### src/rtl/j1_pad_arbiter.sv
// Shares the pmodA pad bank between the J1 core and the management SoC.
// Wishbone register slave plus a four-state ownership FSM with hi-z guard intervals and a host lease timer.
module j1_pad_arbiter #(
  parameter logic [31:0] BASE_ADR     = 32'h3000_0000,
  parameter int          GUARD_CYCLES = 4
) (
  input  logic        wb_clk_i,
  input  logic        wb_rst_i,
  input  logic        wbs_stb_i,
  input  logic        wbs_cyc_i,
  input  logic        wbs_we_i,
  input  logic [3:0]  wbs_sel_i,
  input  logic [31:0] wbs_adr_i,
  input  logic [31:0] wbs_dat_i,
  output logic        wbs_ack_o,
  output logic [31:0] wbs_dat_o,
  input  logic [7:0]  core_write,
  input  logic [7:0]  core_oeb,
  input  logic        core_hold,
  output logic [7:0]  core_read,
  input  logic [7:0]  pad_in,
  output logic [7:0]  pad_out,
  output logic [7:0]  pad_oeb,
  output logic        irq
);

  localparam int GW = (GUARD_CYCLES < 2) ? 1 : $clog2(GUARD_CYCLES);
  localparam logic [GW-1:0] GUARD_LAST = GW'(GUARD_CYCLES - 1);

  typedef enum logic [1:0] {
    ST_CORE      = 2'd0,
    ST_GUARD_IN  = 2'd1,
    ST_HOST      = 2'd2,
    ST_GUARD_OUT = 2'd3
  } state_t;

  state_t state;
  state_t state_nxt;

  // Host-visible registers
  logic        req;
  logic        ie;
  logic        expired;
  logic [7:0]  hout;
  logic [7:0]  hoeb;
  logic [15:0] lease;

  logic [GW-1:0] guard_cnt;
  logic [15:0]   lease_cnt;

  logic          wb_hit;
  logic          wb_req;
  logic          wb_wr;
  logic          wb_rd;
  logic [2:0]    word;
  logic [31:0]   rdata;
  logic          guard_done;
  logic          lease_expire;
  logic          pending;
  logic          unused_inputs;

  // Valid/ready: a transfer is a matched stb&cyc cycle with ack low; ack answers
  // it one cycle later for one cycle, so the master must drop stb on ack.
  assign wb_hit = wbs_stb_i & wbs_cyc_i & (wbs_adr_i[31:8] == BASE_ADR[31:8]);
  assign wb_req = wb_hit & ~wbs_ack_o;
  assign wb_wr  = wb_req & wbs_we_i;
  assign wb_rd  = wb_req & ~wbs_we_i;
  assign word   = wbs_adr_i[4:2];

  assign unused_inputs = ^{wbs_adr_i[7:5], wbs_adr_i[1:0], wbs_sel_i[3:2], wbs_dat_i[31:16]};

  assign guard_done   = (guard_cnt == '0);
  assign lease_expire = (state == ST_HOST) && (lease != 16'd0) && (lease_cnt == 16'd1);
  assign pending      = req & (state == ST_CORE) & core_hold;

  // FSM state register
  always_ff @(posedge wb_clk_i) begin
    if (wb_rst_i) state <= ST_CORE;
    else          state <= state_nxt;
  end

  // FSM next state
  always_comb begin
    state_nxt = state;
    case (state)
      ST_CORE:      if (req && !core_hold) state_nxt = ST_GUARD_IN;
      ST_GUARD_IN: begin
        // Pads are already hi-z here, so a withdrawn request can return at once.
        if (!req)            state_nxt = ST_CORE;
        else if (guard_done) state_nxt = ST_HOST;
      end
      ST_HOST:      if (!req || lease_expire) state_nxt = ST_GUARD_OUT;
      ST_GUARD_OUT: if (guard_done) state_nxt = ST_CORE;
      default:      state_nxt = ST_CORE;
    endcase
  end

  // Guard and lease counters
  always_ff @(posedge wb_clk_i) begin
    if (wb_rst_i) begin
      guard_cnt <= '0;
      lease_cnt <= 16'd0;
    end else begin
      if ((state_nxt == ST_GUARD_IN  && state != ST_GUARD_IN) ||
          (state_nxt == ST_GUARD_OUT && state != ST_GUARD_OUT))
        guard_cnt <= GUARD_LAST;
      else if (!guard_done)
        guard_cnt <= guard_cnt - 1'b1;

      if (state == ST_GUARD_IN && state_nxt == ST_HOST)
        lease_cnt <= lease;
      else if (state == ST_HOST && lease_cnt != 16'd0)
        lease_cnt <= lease_cnt - 16'd1;
    end
  end

  // Register file, bus response and interrupt
  always_ff @(posedge wb_clk_i) begin
    if (wb_rst_i) begin
      req       <= 1'b0;
      ie        <= 1'b0;
      expired   <= 1'b0;
      hout      <= 8'h00;
      hoeb      <= 8'h00;
      lease     <= 16'd0;
      irq       <= 1'b0;
      wbs_ack_o <= 1'b0;
      wbs_dat_o <= 32'd0;
    end else begin
      if (wb_wr) begin
        case (word)
          3'd0: if (wbs_sel_i[0]) begin
            req <= wbs_dat_i[0];
            ie  <= wbs_dat_i[1];
          end
          3'd1: if (wbs_sel_i[0] && wbs_dat_i[2]) expired <= 1'b0;
          3'd2: if (wbs_sel_i[0]) hout <= wbs_dat_i[7:0];
          3'd3: if (wbs_sel_i[0]) hoeb <= wbs_dat_i[7:0];
          3'd5: begin
            if (wbs_sel_i[0]) lease[7:0]  <= wbs_dat_i[7:0];
            if (wbs_sel_i[1]) lease[15:8] <= wbs_dat_i[15:8];
          end
          default: ;
        endcase
      end
      // Expiry overrides any same-cycle host write of req or W1C of expired.
      if (lease_expire) begin
        req     <= 1'b0;
        expired <= 1'b1;
      end
      irq       <= expired & ie;
      wbs_ack_o <= wb_req;
      wbs_dat_o <= wb_rd ? rdata : 32'd0;
    end
  end

  // Read mux
  always_comb begin
    rdata = 32'd0;
    case (word)
      3'd0: rdata = {30'd0, ie, req};
      3'd1: rdata = {29'd0, expired, pending, (state == ST_HOST)};
      3'd2: rdata = {24'd0, hout};
      3'd3: rdata = {24'd0, hoeb};
      3'd4: rdata = {24'd0, pad_in};
      3'd5: rdata = {16'd0, lease};
      default: rdata = 32'd0;
    endcase
  end

  // Pad mux
  always_comb begin
    pad_out   = 8'h00;
    pad_oeb   = 8'hFF;
    core_read = 8'h00;
    case (state)
      ST_CORE: begin
        pad_out   = core_write;
        pad_oeb   = core_oeb;
        core_read = pad_in;
      end
      ST_HOST: begin
        pad_out = hout;
        pad_oeb = hoeb;
      end
      default: ;
    endcase
  end

endmodule

### config.mk
export PLATFORM = ihp-sg13g2
export DESIGN_NAME = j1_pad_arbiter
export DESIGN_NICKNAME = d
export VERILOG_FILES = /design/src/rtl/j1_pad_arbiter.sv
export SDC_FILE = /design/constraint.sdc
export NUM_CORES = 1
export LEC_CHECK = 0
export BUFFER_PORTS_ARGS = -buffer_cell sg13g2_buf_2
export CORE_ASPECT_RATIO = 1.75
export CORE_MARGIN = 20
export CORE_UTILIZATION = 52
export DETAILED_ROUTE_END_ITERATION = 16
export GPL_TIMING_DRIVEN = 0
export PLACE_DENSITY = 0.82
export SLEW_MARGIN = 20
export SYNTH_ARGS = -nofsm -noshare
export SYNTH_HDL_FRONTEND = slang
export SYNTH_SLANG_ARGS = --single-unit
### constraint.sdc
create_clock -name wb_clk_i -period 2 [get_ports wb_clk_i]
set_clock_uncertainty 0.15 [all_clocks]
set_input_delay 0.3 -clock wb_clk_i [delete_from_list [all_inputs] [get_ports wb_clk_i]]
set_output_delay 0.3 -clock wb_clk_i [all_outputs]
set_load 0.01 [all_outputs]
After elaboration in Yosys (flattened, before gate mapping)
Cells that the tools add are included.

Register bits: 89. Bits of input ports: 98. Output and inout port bits: 58. Word-level logic and storage cells: 89.

$add $sub $neg: 2. Eq/ne operators: 16. Muxes and demuxes: 18. Bitwise gates (word level): 11. Reductions and logical operators: 29.

Operators by type and width (count): 16-bit one-hot mux with 6 select lines (1); 16-bit 2-to-1 mux (2); 8-bit one-hot mux with 2 select lines (2); 16-bit nonzero test (2); 24-bit by 22-bit equality test with 1-bit output (second input constant) (1); 3-bit AND reduction (6); 16-bit by 1-bit equality test with 1-bit output (second input constant) (1); 16-bit by 1-bit subtractor with 16-bit output (second input constant) (1); 2-bit 2-to-1 mux (7); 1-bit bitwise AND (8); 2-bit equality test (second input constant) (4); 1-bit logical AND (8); 8-bit 2-to-1 mux (1); 2-bit one-hot mux with 4 select lines (1); 2-bit nonzero test (4); 3-bit by 2-bit equality test with 1-bit output (second input constant) (2); 3-bit equality test (second input constant) (2); 2-bit by 1-bit equality test with 1-bit output (second input constant) (2); 2-bit logical NOT (2); 1-bit 2-to-1 mux (4); 2-bit by 1-bit != test with 1-bit output (second input constant) (2); 2-bit OR reduction (2); 3-bit by 1-bit equality test with 1-bit output (second input constant) (1); 3-bit logical NOT (1); 5 further kinds (9).

Longest topological paths before layout
Gate-level depths: netlist of the first run.

Depth after elaboration: 10. Mapped depth: 8. Gate-level depth less buffers: 5.

Least setup slack after synthesis of the first run
OpenSTA, ideal clock, no wires.

Path kind: input to register. Start: input wbs_adr_i[31]. End: register lease[4]. Setup time: 0.117 ns. Data arrival time: 1.200 ns. Data required time: 1.733 ns. Path slack: 0.533 ns. Stages: 7. Path buffers: 2. Cells stage by stage: nor4_1 and4_1 buf_2 nand4_1 buf_2 mux2_1 and2_1.

Cells in the longest elaborated chain, start to end: 5.

Ends and longest elaborated chain: start, declared (line 13) `input logic [31:0] wbs_adr_i,`; 24-bit by 22-bit equality test with 1-bit output (line 64) `assign wb_hit = wbs_stb_i & wbs_cyc_i & (wbs_adr_i[31:8] == BASE_ADR[31:8]);`; 1-bit bitwise AND (line 64); 1-bit bitwise AND (line 65) `assign wb_req = wb_hit & ~wbs_ack_o;`; 1-bit bitwise AND (line 66) `assign wb_wr = wb_req & wbs_we_i;`; 3-bit AND reduction (no source line); end signal, assigned (line 140) `if (wbs_sel_i[0]) lease[7:0] <= wbs_dat_i[7:0];`; end, declared (line 46) `logic [15:0] lease;`.

No other way between the ends. A chain may end at the register's enable or synchronous reset.

Worst setup path in the final report of the first run
Start: register state[1]. End: output pad_oeb[6].

Cells in the longest elaborated chain, start to end: 2. Elaborated cells on any way between the ends: 3. Those cells by class: eq/ne: 1; mux: 1; reduce/logical: 1.

Ends and longest elaborated chain: start, declared (line 37) `state_t state;`; start signal, assigned (line 79) `else state <= state_nxt;`; 2-bit equality test or 2-bit logical NOT (tied branches) (line 176) `case (state)`; 8-bit one-hot mux with 2 select lines * (line 176); end, declared (line 23) `output logic [7:0] pad_oeb,`.

Mark *: on every way between the ends. The rest lies on a longest branch, timed or not.

==> run summary, run 1 <==
Worst Setup End Kind -> primary output
Root Driver -> buf_8
Remaining Overflow, GRT -> 0
Final net count -> 794
Tap Cells -> 0
Metal3 WL post-DR -> 6.67 mm
Die H -> 199 microns
Max-fanout violation count -> 1
Wl on Metal2 -> 10.8 mm
Slew Limit Fails -> 0
Die W -> 131 microns
Starting DRC count in detailed routing -> 356
Endpoints failing setup -> 0
Yosys warnings -> 1
Largest net degree at the start of global routing -> 17
Setup TNS -> 0 ps
Area grow syn2layout -> 34.2%
Flop2flop setup slack -> 250 ps
Via density -> 5.98
Worst slew pin tran -> 544 ps
Status -> finished with violations
Distinct cells, synth -> 34
Post-Syn Instances -> 458
Min Tclk post-route -> 1900 ps
Total number of H-tree levels -> 4
Share of layout cells above drive strength 1 -> 21.8%
Detailed placement HPWL -> 15.6 mm
Critical Path Source -> state[1]
Post-route cell area -> 10,100 sq um
CTS tree -> done
Tot Pwr -> 0.00384 W
Post-CTS Setup Bufs -> 0
Starting Density -> 53.7%
RSZ-0062 raised after global routing -> no
Dpl cell area -> 9350 sq um
WL final -> 19.2 mm
Core area -> 14,100 sq um
Die Area -> 26,100 sq um
Share of the yosys chip area belonging to registers -> 47.4%
Avg Synthesized Cell Area -> 16.5 sq um
Reg-to-Reg Start -> state[0]
Rel. slew slack -> 78.3%
RD Place Congestion -> 0.600
Main synth FF type -> dfrbpq_1
Hold Vio Cnt, Final -> 0
Hold/Removal Path Class -> in -> reg
Worst Path Arrival -> 1450 ps
CP startpoint kind -> flip-flop
Reg2reg end -> lease_cnt[0]
Fillers -> 632
Initial antenna violation count -> 0
Routed len/inst -> 27.4 microns
Metal4 WL -> 1.74 mm
Longest Clk Path Bufs -> 2
Worst Path Max Fanout -> 8
Antenna viol nets, final -> 0
Pwr Density -> 379 nW/um^2
P_leak -> 317 nW
CP endpoint -> pad_oeb[6]
Clock-pin slew on the worst setup and hold paths -> 30 ps
Clock Sinks -> 73
Skew-Pair Late Insertion Delay -> 290 ps
Total track usage -> 10.3%
Drc violations -> 0
Period utilization -> 95.2%
Cell Rows -> 41
FMAX -> 0.525 GHz
Drt pass-1 iters -> 5
Worst vdd ir -> 4.72 mV
Failing checks -> max-fanout violations
Syn Std Cell Area -> 7550 sq um
Routed via count -> 4,190
# port buffers -> 112
Number of synthesized register bits -> 73
Diode count -> 0
CTS Buf Count -> 17
IO Pins -> 156
CP required -> 1550 ps
Global-route wire length before repair -> 28.8 mm
Max cap viols -> 0
Number of global-route vias before repair -> 3,945
Crit path kind -> reg -> out
R2R cell count -> 10
Hold_ws -> 28.8 ps
==> stage by stage <==
step,worst slack (ps),util (%),std cells
2_1_floorplan,533,-,545
5_1_grt,25.5,72.1,701
6_report,96.5,72.1,701
4_1_cts,41.7,72.1,701
3_3_place_gp,363,65.4,657
3_5_place_dp,159,66.5,677
==> area by class of cell <==
type                       count  area (sq um)  area share [%]
clock buffer                  17           749            7.39
tie                           89           646            6.37
clock inverter                 7          38.1           0.376
buffer                        54           470            4.64
timing repair buffer         132          1160            11.5
multi-input combinational    324          3460            34.2
sequential                    73          3580            35.3
inverter                       5          29.0           0.286
==> kinds of logic after synthesis <==
group / Yosys count / share of synthesized area, %
simple gates: 200 / 25.6
other cells: 2 / 0.192
compound gates: 84 / 10.8
xor+xnor: 3 / 0.577
mux: 37 / 8.89
flops: 73 / 47.4
buf+inv: 59 / 6.61
==> per-layer routing <==
layer,track usage [%],vias up,share of wire [%]
Metal5,0,-,0.088
Metal2,30.9,1896,56
Metal1,-,2045,-
Metal4,0.823,5,9.1
Metal3,12.3,244,35
==> registers in the layout, summed over array words and instances, names as in the netlist, 2 cells and up <==
signal	cells
guard_cnt	2
hoeb	8
hout	8
lease	16
lease_cnt	16
state	2
wbs_dat_o	16
==> worst min path at each step <==
stage | start | end | cells past startpoint
2_1_floorplan | expired | irq | 1
3_3_place_gp | expired | irq | 1
3_5_place_dp | expired | irq | 1
4_1_cts | wbs_dat_i[14] | lease[14] | 3
5_1_grt | wbs_dat_i[13] | lease[13] | 3
6_report | wbs_dat_i[14] | lease[14] | 3
==> report_power, final <==
part	switching [W]	total (W)	internal (W)
logic	0.0000978	0.000177	0.0000793
clock network	0.000485	0.00169	0.00120
registers	0.000000000000494	0.00198	0.00198
total	0.000583	0.00384	0.00326
==> worst max-delay path, cell delays in order, from the launching register on <==
cell      delay, ps
dfrbpq_1        200
buf_1           120
buf_2           170
buf_1           160
buf_2           150
mux2_1          180
or2_1           100
buf_2            90
==> cell usage after synthesis, drive strengths merged, types with 12 or more instances <==
master,count,area share [%]
nor3,12,1.6
and2,55,6.6
a21oi,43,5.2
o21ai,17,2.0
nand4,13,1.9
a22oi,20,2.9
nand2b,19,2.3
or2,12,1.4
buf,54,6.2
dfrbpq,73,47
nand2,25,2.4
nor4,15,2.6
nor2,12,1.2
mux2,37,8.9
==> what timing repair did <==
| item | 4_1_cts | 5_1_grt |
|---|---|---|
| hold buffers | 0 | 0 |
| gates resized for setup | 1 | 1 |
| pin swaps | 0 | 0 |
| endpoints found under the setup margin | 1 | 1 |
==> layout by cell type, fill, tap and decap left out, drive strengths merged <==
cell / n
a21o: 1
a21oi: 43
a221oi: 3
a22oi: 20
and2: 55
and3: 5
and4: 8
buf: 203
dfrbpq: 73
inv: 12
mux2: 37
nand2: 25
nand2b: 19
nand3: 10
nand3b: 4
nand4: 13
nor2: 12
nor2b: 8
nor3: 12
nor4: 15
o21ai: 17
or2: 12
or3: 1
or4: 1
tiehi: 73
tielo: 16
xnor2: 1
xor2: 2
Note: power is estimated with default switching activity, not from simulation.
==> run 2: changes to the inputs <==
ABC_AREA = 1   (was not set)
CORE_UTILIZATION = 53   (was 52)
PLACE_DENSITY = 0.83   (was 0.82)
==> run summary, run 2 <==
Max-fanout violation count -> 1
Hold Vio Cnt, Final -> 0
Clock-pin slew on the worst setup and hold paths -> 30 ps
Top flop regs -> lease (16), lease_cnt (16), wbs_dat_o (16)
FMAX -> 0.559 GHz
Root Driver -> buf_8
IO Pins -> 156
Count leader, synth -> nor2_1
Post-Syn Instances -> 593
Initial antenna violation count -> 0
Drt pass-1 iters -> 5
Reg-to-Reg Start -> guard_cnt[1]
Total track usage -> 11.3%
Largest net degree at the start of global routing -> 17
Reg2reg end -> lease_cnt[12]
Remaining Overflow, GRT -> 0
Syn Std Cell Area -> 7840 sq um
CP startpoint kind -> flip-flop
Crit-path cells -> nor2_1 > buf_1 > buf_2 > buf_1 > buf_2 > nand2_1 > o21ai_1 > buf_2
Fillers -> 663
Max incr delay on CP -> 200 ps
Clock Sinks -> 73
Drc violations -> 0
Synth cell count leaders -> 97 x nor2_1, 96 x nand2_1, 73 x dfrbpq_1, 71 x inv_1, 47 x nor3_1
CP required -> 1550 ps
Rel. slew slack -> 72.6%
Status -> finished with violations
Routed via count -> 4,884
RD Place Congestion -> 0.657
Distinct cells, synth -> 31
Worst Hold End -> lease[11]
Storage cell area -> 3580 sq um
Pwr Density -> 367 nW/um^2
Avg Synthesized Cell Area -> 13.2 sq um
Tap Cells -> 0
Multi-input gate area -> 3490 sq um
Core area -> 14,200 sq um
Hold path start -> wbs_dat_i[11]
Synth top area share -> 45.6%
# port buffers -> 114
Die W -> 132 microns
Number of synthesized register bits -> 73
Max cap viols -> 0
DP Cell Count -> 820
Most frequent CP cell -> buf_2
Post-synth top area cell -> dfrbpq_1
Hold/Removal Path Class -> in -> reg
Worst vdd ir -> 7.10 mV
Final net count -> 937
CP max-delay cell -> dfrbpq_1
Detailed placement HPWL -> 18.0 mm
Die Area -> 26,500 sq um
Flop2flop setup slack -> 240 ps
Starting Density -> 55.2%
Share of the yosys chip area belonging to registers -> 45.6%
Share of layout cells above drive strength 1 -> 19.7%
Global-route wire length before repair -> 32.0 mm
Slew Limit Fails -> 0
Period utilization -> 89.4%
Crit path kind -> reg -> out
CTS tree -> done
Number of global-route vias before repair -> 4,534
Via density -> 5.79
Total number of H-tree levels -> 4
Failing checks -> max-fanout violations
Yosys warnings -> 1
Most frequent cells in the layout -> 121 x buf_2, 97 x nor2_1, 96 x nand2_1, 78 x inv_1
Post-CTS Setup Bufs -> 0
Endpoints failing setup -> 0
Worst Path Max Fanout -> 8
P_leak -> 299 nW
Non-filler cells, final -> 844
Worst Path Arrival -> 1340 ps
Setup TNS -> 0 ps
WL final -> 21.4 mm
Skew-Pair Late Insertion Delay -> 300 ps
RSZ-0062 raised after global routing -> no
CTS Buf Count -> 17
Worst Setup End Kind -> primary output
Starting DRC count in detailed routing -> 444
Antenna viol nets, final -> 0
Main synth FF type -> dfrbpq_1
Hold_ws -> 46.2 ps
Cell Rows -> 41
Routed len/inst -> 25.3 microns
Min Tclk post-route -> 1790 ps
Diode count -> 0
R2R cell count -> 11
Die H -> 201 microns
Area grow syn2layout -> 33.8%
Area contributors post-synth -> dfrbpq_1 46%, nor2_1 9.0%, nand2_1 8.9%
Longest Clk Path Bufs -> 2
Commonest non-fill, non-tap cell in the layout -> buf_2
Hold path cells -> 3
Worst slew pin tran -> 688 ps
run 2: changes by cell type after synthesis, sizes merged, moves of 15 or more:
cell,change
buf,-16
and2,-54
nor3,+38
mux2,-37
nand2,+79
nand2b,-15
inv,+72
nor2,+90
run 2: metrics by stage:
step	power (W)	area, sq um	utilization [%]	setup slack, ps
2_1_floorplan	0.00207	8480	-	648
3_3_place_gp	0.00216	9510	66.9	296
3_5_place_dp	0.00217	9700	68.3	58.1
4_1_cts	0.00387	10500	73.8	42.0
5_1_grt	0.00394	10500	73.8	46.4
6_report	0.00386	10500	73.8	211
run 2: worst max path at each step:
stage	start	end	slack (ps)	cells past startpoint
floorplan	wbs_adr_i[31]	hoeb[0]	650	9
global placement	wbs_adr_i[25]	wbs_dat_o[15]	300	11
detailed placement	wbs_adr_i[31]	wbs_dat_o[13]	60	12
CTS	state[0]	core_read[6]	40	7
global route	state[0]	pad_out[5]	50	8
finish	state[0]	pad_out[6]	210	8
run 2: per-layer routing:
layer | wire length (microns) | vias to the layer above | global-route usage (%) | part of all wire [%]
Metal1 | - | 2380 | - | -
Metal3 | 7630 | 330 | 13.9 | 36
Metal2 | 11200 | 2174 | 31.8 | 52
Metal5 | 0 | - | 0 | 0
Metal4 | 2560 | 0 | 2.32 | 12
run 2: layout make-up:
type,instances,share of cell area (%)
inverter,77,4.13
buffer,38,3.13
clock inverter,7,0.363
sequential,73,34.1
tie,89,6.16
clock buffer,17,7.14
multi-input combinational,403,33.3
timing repair buffer,140,11.7
run 2: report_power, final:
group	internal (W)	switching (W)	total, W
clock network	0.00121	0.000489	0.00169
registers	0.00198	0.000000000000471	0.00198
logic	0.0000762	0.000108	0.000184
total	0.00326	0.000597	0.00386
run 2: logic make-up (layout without fill, tap and decap cells):
group                  count (synthesis)  after routing  synth area share, %
flip-flops                            73             73                 45.6
buffers and inverters                115            279                 9.72
XOR/XNOR                               4              4                0.740
AND/OR/NAND/NOR                      316            316                 33.5
other                                  2             89                0.185
AO/OA/AOI/OAI                         83             83                 10.3
run 2: worst max-delay path: cells and delay by family (launching register included):
family	cells	cell delay [ps]
AOI/OAI and AO/OA	1	50
buffers and inverters	5	660
DFF	1	200
and+or+nand+nor	2	140
run 2: repair_timing:
action	4_1_cts	5_1_grt
endpoints found under the setup margin	0	15
hold buffers	0	0
resized for setup	0	3
endpoints found under the hold margin	0	0
==> run 3: changes to the inputs <==
CORE_UTILIZATION = 57   (was 53)
PLACE_DENSITY = 0.88   (was 0.83)
clock period = 2.21 ns   (was 2 ns; I/O delays follow)
==> run summary, run 3 (synthesized netlist as in run 2, its figures left out) <==
Status -> finished with violations
Failing checks -> max-fanout violations
Max incr delay on CP -> 230 ps
Total number of H-tree levels -> 4
Skew-Pair Late Insertion Delay -> 290 ps
CTS tree -> done
Commonest non-fill, non-tap cell in the layout -> buf_2
Max-fanout violation count -> 1
Share of layout cells above drive strength 1 -> 19.3%
Final net count -> 937
RD Place Congestion -> 0.659
CP required -> 1730 ps
Crit path kind -> reg -> out
Worst vdd ir -> 4.06 mV
IO Pins -> 156
Total track usage -> 12.3%
Hold path cells -> 3
Crit-path cells -> nor2_1 > buf_1 > buf_1 > inv_1 > buf_1 > nor2b_1 > buf_2
Worst Hold End -> lease[8]
Largest net degree at the start of global routing -> 17
Reg-to-Reg Start -> wbs_ack_o
Drt pass-1 iters -> 5
Worst Path Max Fanout -> 8
CTS Buf Count -> 17
Top flop regs -> lease (16), lease_cnt (16), wbs_dat_o (16)
Crit-path leading delay family -> buffers and inverters
Flop2flop setup slack -> 410 ps
Initial antenna violation count -> 0
RSZ-0062 raised after global routing -> no
Diode count -> 0
Via density -> 5.93
R2R cell count -> 11
Core area -> 13,400 sq um
Rel. slew slack -> 76.0%
Slew Limit Fails -> 0
Hold Vio Cnt, Final -> 0
P_leak -> 249 nW
Clock-pin slew on the worst setup and hold paths -> 30 ps
Non-filler cells, final -> 844
Starting DRC count in detailed routing -> 490
Worst Setup End Kind -> primary output
Final WS setup -> 182 ps
Worst path bufs/invs -> 5
DP Cell Count -> 820
Worst Path Arrival -> 1550 ps
CP max-delay cell -> buf_1
Longest Clk Path Bufs -> 2
Post-route cell area -> 10,500 sq um
Starting Density -> 58.7%
Hold Buf Count CTS -> 0
Cell Rows -> 40
Detailed placement HPWL -> 18.1 mm
Die H -> 195 microns
Hold/Removal Path Class -> in -> reg
Routed via count -> 5,001
CP startpoint kind -> flip-flop
Placement Setup Slack -> 237 ps
Global-route wire length before repair -> 33.3 mm
Die W -> 129 microns
Dpl cell area -> 9700 sq um
Routed len/inst -> 25.8 microns
Area grow syn2layout -> 33.7%
Drc violations -> 0
FMAX -> 0.493 GHz
Most frequent CP cell -> buf_1
Most frequent cells in the layout -> 118 x buf_2, 97 x nor2_1, 96 x nand2_1, 78 x inv_1
Root Driver -> buf_8
Remaining Overflow, GRT -> 0
Reg2reg end -> wbs_dat_o[3]
Max cap viols -> 0
Endpoints failing setup -> 0
Clock Sinks -> 73
Pwr Density -> 333 nW/um^2
Tap Cells -> 0
Period utilization -> 91.8%
Worst slew pin tran -> 601 ps
Min Tclk post-route -> 2030 ps
# port buffers -> 114
Hold path start -> wbs_dat_i[8]
Number of global-route vias before repair -> 4,646
Post-CTS Setup Bufs -> 0
Cts repair resizes -> 0
WL final -> 21.8 mm
Antenna viol nets, final -> 0
Setup TNS -> 0 ps
Die Area -> 25,100 sq um
run 3: final cells by class:
| cell class | instances | area (sq um) |
|---|---|---|
| sequential | 73 | 3580 |
| multi-input combinational | 403 | 3490 |
| fill | 584 | 2870 |
| timing repair buffer | 140 | 1220 |
| clock buffer | 17 | 749 |
| tie | 89 | 646 |
| inverter | 77 | 434 |
| buffer | 38 | 328 |
| clock inverter | 7 | 38.1 |
run 3: worst register-to-register path, stage by stage (launching register included):
cell and delay, ps:
dfrbpq_1 180, inv_1 50, nand4_1 100, nor2_1 70, nand2_1 100, nor2_1 70
nand2_1 80, nor2_1 270, inv_2 120, buf_4 110, buf_1 190, a21oi_1 170
run 3: stage by stage:
step	power [W]	hold WS, ps	util, %
CTS	0.00350	62.8	78.5
detailed placement	0.00196	147	72.6
finish	0.00349	85.9	78.5
global placement	0.00195	140	71.2
global route	0.00357	66.3	78.5
floorplan	0.00188	113	-
run 3: power by group:
part	total [W]	internal, W	switching [W]
clock network	0.00153	0.00109	0.000443
logic	0.000167	0.0000690	0.0000983
registers	0.00179	0.00179	0.000000000000447
run 3: per-layer routing:
layer	vias up	share of wire, %	wire, microns	GRT usage (%)
Metal5	-	0.17	38	0
Metal4	4	14	3020	2.29
Metal3	403	35	7630	15.3
Metal2	2205	51	11100	33.4
Metal1	2389	-	-	-
run 3: worst max path at each step:
| stage | start | end | slack [ps] | depth (start not counted) |
|---|---|---|---|---|
| after floorplan | wbs_adr_i[31] | hoeb[0] | 830 | 9 |
| after global placement | wbs_adr_i[25] | wbs_dat_o[15] | 470 | 11 |
| after detailed placement | wbs_adr_i[31] | wbs_dat_o[3] | 240 | 12 |
| after CTS | state[0] | core_read[6] | 140 | 7 |
| after global routing | state[1] | pad_out[5] | 50 | 8 |
| final | state[0] | core_read[3] | 180 | 7 |
